File: src/rtl/axis_serializer.sv
// axis_serializer: width-reducing AXI-stream stage.
// Accepts one wide word of RATIO*WIDTH bits and emits RATIO narrow beats of
// WIDTH bits, least significant slice first. A one-word skid buffer behind the
// shift register keeps the output running back-to-back across word
// boundaries. Every output, iready included, comes straight from a flop.
module axis_serializer #(
    parameter int WIDTH = 8,
    parameter int RATIO = 4
) (
    input  logic                     clock,
    input  logic                     reset,
    output logic [1:0]               size,
    input  logic [WIDTH*RATIO-1:0]   idata,
    input  logic                     ilast,
    input  logic                     ivalid,
    output logic                     iready,
    output logic [WIDTH-1:0]         odata,
    output logic                     olast,
    output logic                     ovalid,
    input  logic                     oready
);

    localparam int WW = WIDTH * RATIO;
    localparam int BW = $clog2(RATIO + 1);
    localparam logic [BW-1:0] BEATS_FULL = BW'(RATIO);
    localparam logic [BW-1:0] BEATS_ONE  = BW'(1);
    localparam logic [BW-1:0] BEATS_ZERO = '0;

    // Word being emitted and the skid buffer behind it
    logic [WW-1:0] shreg_q, shreg_d;
    logic [WW-1:0] buf_q,   buf_d;
    logic [BW-1:0] beats_q, beats_d;
    logic          slast_q, slast_d;
    logic          bfull_q, bfull_d;
    logic          blast_q, blast_d;

    // Output flops, loaded from the next-state values so they always
    // agree with the state they describe
    logic          ovalid_q, ovalid_d;
    logic          olast_q,  olast_d;
    logic          iready_q, iready_d;
    logic [1:0]    size_q,   size_d;

    logic          ifire;
    logic          ofire;
    logic          slot_free;

    assign ifire     = ivalid && iready_q;
    assign ofire     = ovalid_q && oready;
    // The shift register can take a new word this edge when it is empty
    // or its final beat is leaving right now.
    assign slot_free = (beats_q == BEATS_ZERO) || (ofire && (beats_q == BEATS_ONE));

    // Next-state logic for shift register, beat counter and skid buffer
    always_comb begin
        shreg_d = shreg_q;
        beats_d = beats_q;
        slast_d = slast_q;
        buf_d   = buf_q;
        bfull_d = bfull_q;
        blast_d = blast_q;

        if (ofire && (beats_q > BEATS_ONE)) begin
            shreg_d = {{WIDTH{1'b0}}, shreg_q[WW-1:WIDTH]};
            beats_d = beats_q - BEATS_ONE;
        end

        if (slot_free) begin
            if (bfull_q) begin
                // Buffered word has priority; iready is low so nothing
                // new can arrive this edge.
                shreg_d = buf_q;
                slast_d = blast_q;
                beats_d = BEATS_FULL;
                bfull_d = 1'b0;
            end else if (ifire) begin
                // Bypass the buffer so an idle stage adds no bubble
                shreg_d = idata;
                slast_d = ilast;
                beats_d = BEATS_FULL;
            end else begin
                beats_d = BEATS_ZERO;
            end
        end

        // Shift register busy: park the incoming word in the buffer.
        // ifire implies the buffer was empty.
        if (ifire && !(slot_free && !bfull_q)) begin
            buf_d   = idata;
            blast_d = ilast;
            bfull_d = 1'b1;
        end
    end

    // Output values for the next cycle, derived from next state
    always_comb begin
        ovalid_d = (beats_d != BEATS_ZERO);
        olast_d  = slast_d && (beats_d == BEATS_ONE);
        iready_d = !bfull_d;
        size_d   = {1'b0, (beats_d != BEATS_ZERO)} + {1'b0, bfull_d};
    end

    // Data registers carry no reset; their contents are ignored while empty
    always_ff @(posedge clock) begin
        shreg_q <= shreg_d;
        buf_q   <= buf_d;
    end

    // Control and output registers with synchronous reset
    always_ff @(posedge clock) begin
        if (reset) begin
            beats_q  <= BEATS_ZERO;
            slast_q  <= 1'b0;
            bfull_q  <= 1'b0;
            blast_q  <= 1'b0;
            ovalid_q <= 1'b0;
            olast_q  <= 1'b0;
            iready_q <= 1'b1;
            size_q   <= 2'd0;
        end else begin
            beats_q  <= beats_d;
            slast_q  <= slast_d;
            bfull_q  <= bfull_d;
            blast_q  <= blast_d;
            ovalid_q <= ovalid_d;
            olast_q  <= olast_d;
            iready_q <= iready_d;
            size_q   <= size_d;
        end
    end

    assign odata  = shreg_q[WIDTH-1:0];
    assign olast  = olast_q;
    assign ovalid = ovalid_q;
    assign iready = iready_q;
    assign size   = size_q;

endmodule

File: config.mk
export PLATFORM = ihp-sg13g2
export DESIGN_NAME = axis_serializer
export DESIGN_NICKNAME = d
export VERILOG_FILES = /design/src/rtl/axis_serializer.sv
export SDC_FILE = /design/constraint.sdc
export NUM_CORES = 1
export LEC_CHECK = 0
export BUFFER_PORTS_ARGS = -buffer_cell sg13g2_buf_2
export CORE_MARGIN = 18
export CORE_UTILIZATION = 45
export CTS_BUF_LIST = sg13g2_buf_4 sg13g2_buf_8
export DETAILED_ROUTE_END_ITERATION = 6
export PLACE_DENSITY = 0.67
export SLEW_MARGIN = 10
export SYNTH_ARGS = -nofsm -noshare
export SYNTH_HDL_FRONTEND = slang
export SYNTH_SLANG_ARGS = --single-unit
export TNS_END_PERCENT = 1
File: constraint.sdc
create_clock -name clock -period 1.8 [get_ports clock]
set_input_delay 0.36 -clock clock [delete_from_list [all_inputs] [get_ports clock]]
set_output_delay 0.36 -clock clock [all_outputs]
set_load 0.03 [all_outputs]
### After elaboration in Yosys (flattened, before gate mapping)

Index checks and enable logic that the tools add are counted.

| word-level totals | value |
|---|---|
| bits in registers | 75 |
| bits of input ports | 37 |
| output and inout bits | 13 |

| operators by class | value |
|---|---|
| add/subtract/negate cells | 2 |
| order comparisons | 1 |
| eq/ne operators | 2 |
| mux-type cells | 13 |
| reduce and logical (&&, ||, !) cells | 13 |

Operator list:

| operator | number |
|---|---|
| $mux 32 | 4 |
| $mux 3 | 4 |
| $logic_and 1x1->1 | 7 |
| $eq 3x1->1 const B | 2 |
| $mux 1 | 5 |
| $gt 3x1->1 const B | 1 |
| $logic_not 1->1 | 3 |
| $logic_not 3->1 | 1 |
| $reduce_bool 3->1 | 1 |
| $sub 3x1->3 const B | 1 |
| $add 1x1->2 | 1 |
| $logic_or 1x1->1 | 1 |

### Logic depth before layout (Yosys ltp)

| depth | value |
|---|---|
| word-level depth | 8 |
| depth in mapped cells | 7 |
| mapped depth without buffers | 4 |

### Least setup slack after synthesis

Ideal clock, no wire load.

| timing path | value |
|---|---|
| path kind | input port to flip-flop |
| from | input oready |
| to | register shreg_q[25] |
| arrival | 1.010 ns |
| required time | 1.675 ns |
| path slack | 0.664 ns |
| stages on the path | 7 |
| cell sequence | nand2_1 > buf_4 > a221oi_1 > buf_2 > buf_2 > nand3b_1 > o21ai_1 |

| between the ends | value |
|---|---|
| longest elaborated chain between the ends | 6 |

RTL lines:

| what | RTL line | source |
|---|---|---|
| start: declaration | 20 | `input logic oready` |
| $logic_and 1x1->1 (*) | 49 | `assign ofire = ovalid_q && oready;` |
| $logic_and 1x1->1 | 63 | `if (ofire && (beats_q > BEATS_ONE)) begin` |
| $mux 32 | 63 |  |
| $mux 32 | 76 | `end else if (ifire) begin` |
| $mux 32 | 69 | `if (bfull_q) begin` |
| $mux 32 (*) | 68 | `if (slot_free) begin` |
| via shreg_d[25] | 30 | `logic [WW-1:0] shreg_q, shreg_d;` |
| end signal: assignment | 105 | `shreg_q <= shreg_d;` |
| end: declaration | 30 |  |

The timed path passes the listed nets; every way through them passes the cells marked *.
A chain may end at the register's enable or synchronous reset.

### Worst setup path in the final report

| timing path | value |
|---|---|
| from | register bfull_q |
| to | register shreg_q[6] |

| between the ends | value |
|---|---|
| longest elaborated chain between the ends | 2 |

RTL lines:

| what | RTL line | source |
|---|---|---|
| start: declaration | 34 | `logic bfull_q, bfull_d;` |
| start signal: assignment | 123 | `bfull_q <= bfull_d;` |
| $mux 32 | 69 |  |
| $mux 32 | 68 |  |

Every way passes these cells.

==> results.cfg <==
[die]
taps = 0
die_h_um = 154
ios = 50
die-area_sq_um = 23900
initial_utilization = 0.457
die_x_um = 154
coreArea_sq_um = 13800
rows = 31

[power]
p_int_mw = 4.08
clkPwrFrac = 0.217
switching_share = 0.202
p_switching_mw = 1.03
power_frac_seq = 0.616
leakage_nw = 426
totalPowerFinal_mw = 5.12
power.density_nw_per_um2 = 660
ir_worst_vdd_mv = 4.56
p_comb_frac = 0.167

[global_route]
grt_overflow = 0
grt_use_total = 0.0633
antenna_found_initial = 0
grt_max_degree = 17
grt_pass1_vias = 2724
grt_pass1_wl_mm = 16.8

[cells_and_area]
finish.utilization = 0.560
fill_cells = 745
antenna_cells = 0
design_area_sq_um = 7750
drive_gt1_frac = 0.166
fin_nets = 491
syn_to_final_growth_pct = 22.7

[timing]
maxSlewViolCount = 0
tightest_slew_ns = 0.426
rsz0062_at_grt = no
final.min_clock_period_ns = 1.37
drv_fanout = 1
post-route-period-util = 0.762
hold_viol = 0
finalSetupViolations = 0
slew_headroom = 0.830
final.setup_skew_ns = 0.00711
finalSetupTns_ns = 0
max_freq_ghz = 0.729

[setup_path]
crit_required_ns = 1.99
startpoint_type = flip-flop
cp_max_fo = 8
r2r.worst_path.cells = 6
crit_end = shreg_q[6]
cp.arrival_ns = 1.56
crit_path_start = bfull_q
r2r-end = shreg_q[6]
r2r_start = bfull_q
cp-end-kind = flip-flop
reg2reg_slack_ns = 0.43
crit_type = reg -> reg

[placement]
dpl-instance-area_sq_um = 7330
dp_hpwl_mm = 8.22
portBuffers = 49
place_congestion = 0.472

[cts]
cts_setup_buffers = 0
cts_resized = 0
cts_sinks = 74
root_buffer = buf_4
clockBufferDepth = 2
numCtsBuffers = 17
postCtsHoldBufs = 0
clk_pin_slew_ns = 0.03
cts_tree = done
clk-insertion-delay-late_ns = 0.33
cts_htree_levels = 4

[synthesis]
synth.distinct_cells = 24
synth.cells.most_frequent = dfrbpq_1 (74), mux2_1 (58), o21ai_1 (34)
yosysTopAreaCell = dfrbpq_1
yosysMostFrequentCell = dfrbpq_1
syn_area_per_cell_sq_um = 20.4
synthFlopType = dfrbpq_1
ys_ff_latch = 74
netlist_instances = 310
yosysSeqAreaShare = 0.574
syn_area_sq_um = 6320
yosys_warnings = 1
synth_top_area_share = 0.574
netlist_top_cells_area = dfrbpq_1 (57%), mux2_1 (17%), o21ai_1 (4.9%)

[flow_run]
drv_cap = 0

[routing]
num_vias = 2545
detail-route-antenna-nets = 0
wl_mm = 10.6
viasPerCell = 5.56
wl_per_cell_um = 23.3
dr_wl_metal3_mm = 4.43
wl_metal4_um = 322
drt_iter0_drc = 109
drt_drc_violations_left = 0
wirelength_metal2_mm = 5.90
drt_pass1_iterations = 4

[hold_path]
holdCritStartpoint = reset
hold_class = in -> reg

[outcome]
outcome = complete, but fails checks
violations = max-fanout violations
-- power groups by stage --
stage          registers (mW)  logic, mW  clock network, mW
6_report                 3.15      0.852               1.11
5_1_grt                  3.20      0.943               1.22
4_1_cts                  3.16      0.861               1.14
3_5_place_dp             3.18      0.850                  0
3_3_place_gp             3.16      0.828                  0
2_1_floorplan            3.12      0.655                  0
-- final cells by class --
class,count,area [sq um],share of cell area
Clock buffer,17,392,0.0505
Clock inverter,6,32.7,0.00421
Inverter,27,147,0.0190
Multi-Input combinational cell,179,2260,0.291
Sequential cell,74,3630,0.468
Tie cell,74,537,0.0693
Timing Repair Buffer,81,764,0.0985
-- cells in the final DEF, fill, tap and decap left out, drive strengths merged, types with 4 or more instances in the layout --
cell,netlist,layout
buf,29,98
a21oi,16,16
nor2,4,4
dfrbpq,74,74
o21ai,34,34
nand3b,9,9
mux2,58,58
a22oi,26,26
inv,27,33
tiehi,1,74
and2,10,10
nand2,5,5
-- metal layers --
metal	GRT usage	part of all wire	vias to the layer above
Metal4	0.00328	0.030	0
Metal3	0.0948	0.42	58
Metal2	0.164	0.55	1135
Metal5	0	0	-
Metal1	-	-	1352
-- worst min-delay path by stage --
stage	cells past startpoint	end	slack (ns)
2_1_floorplan	2	olast	0.26
3_3_place_gp	2	olast	0.28
3_5_place_dp	2	shreg_q[31]	0.29
4_1_cts	2	slast_q	0.18
5_1_grt	2	slast_q	0.18
6_report	2	slast_q	0.19
-- logic make-up (layout without fill, tap and decap cells) --
family | Yosys count | after routing | synth area share
simple gates | 40 | 40 | 0.0615
other cells | 1 | 74 | 0.00115
mux | 58 | 58 | 0.167
buf+inv | 56 | 131 | 0.0681
compound gates | 81 | 81 | 0.129
flops | 74 | 74 | 0.574
-- critical path: stages (launching register included) --
cell	delay, ns
dfrbpq_1	0.25
inv_1	0.14
a221oi_1	0.24
buf_1	0.22
buf_1	0.21
a22oi_1	0.10
o21ai_1	0.07
-- registers in the layout (all words and copies together) (netlist names) --
name and count:
bfull_q 1, beats_q 3, size 1, iready 1, buf_q 32, ovalid 1, olast 1, blast_q 1
slast_q 1, shreg_q 32
-- through the flow --
stage | hold WS [ns] | setup slack (ns) | cells
after detailed placement | 0.288 | 0.268 | 435
after global routing | 0.177 | 0.314 | 458
final | 0.192 | 0.429 | 458
after floorplan | 0.261 | 0.664 | 383
after CTS | 0.179 | 0.431 | 458
after global placement | 0.283 | 0.300 | 435
Note: power is estimated with default switching activity, not from simulation.
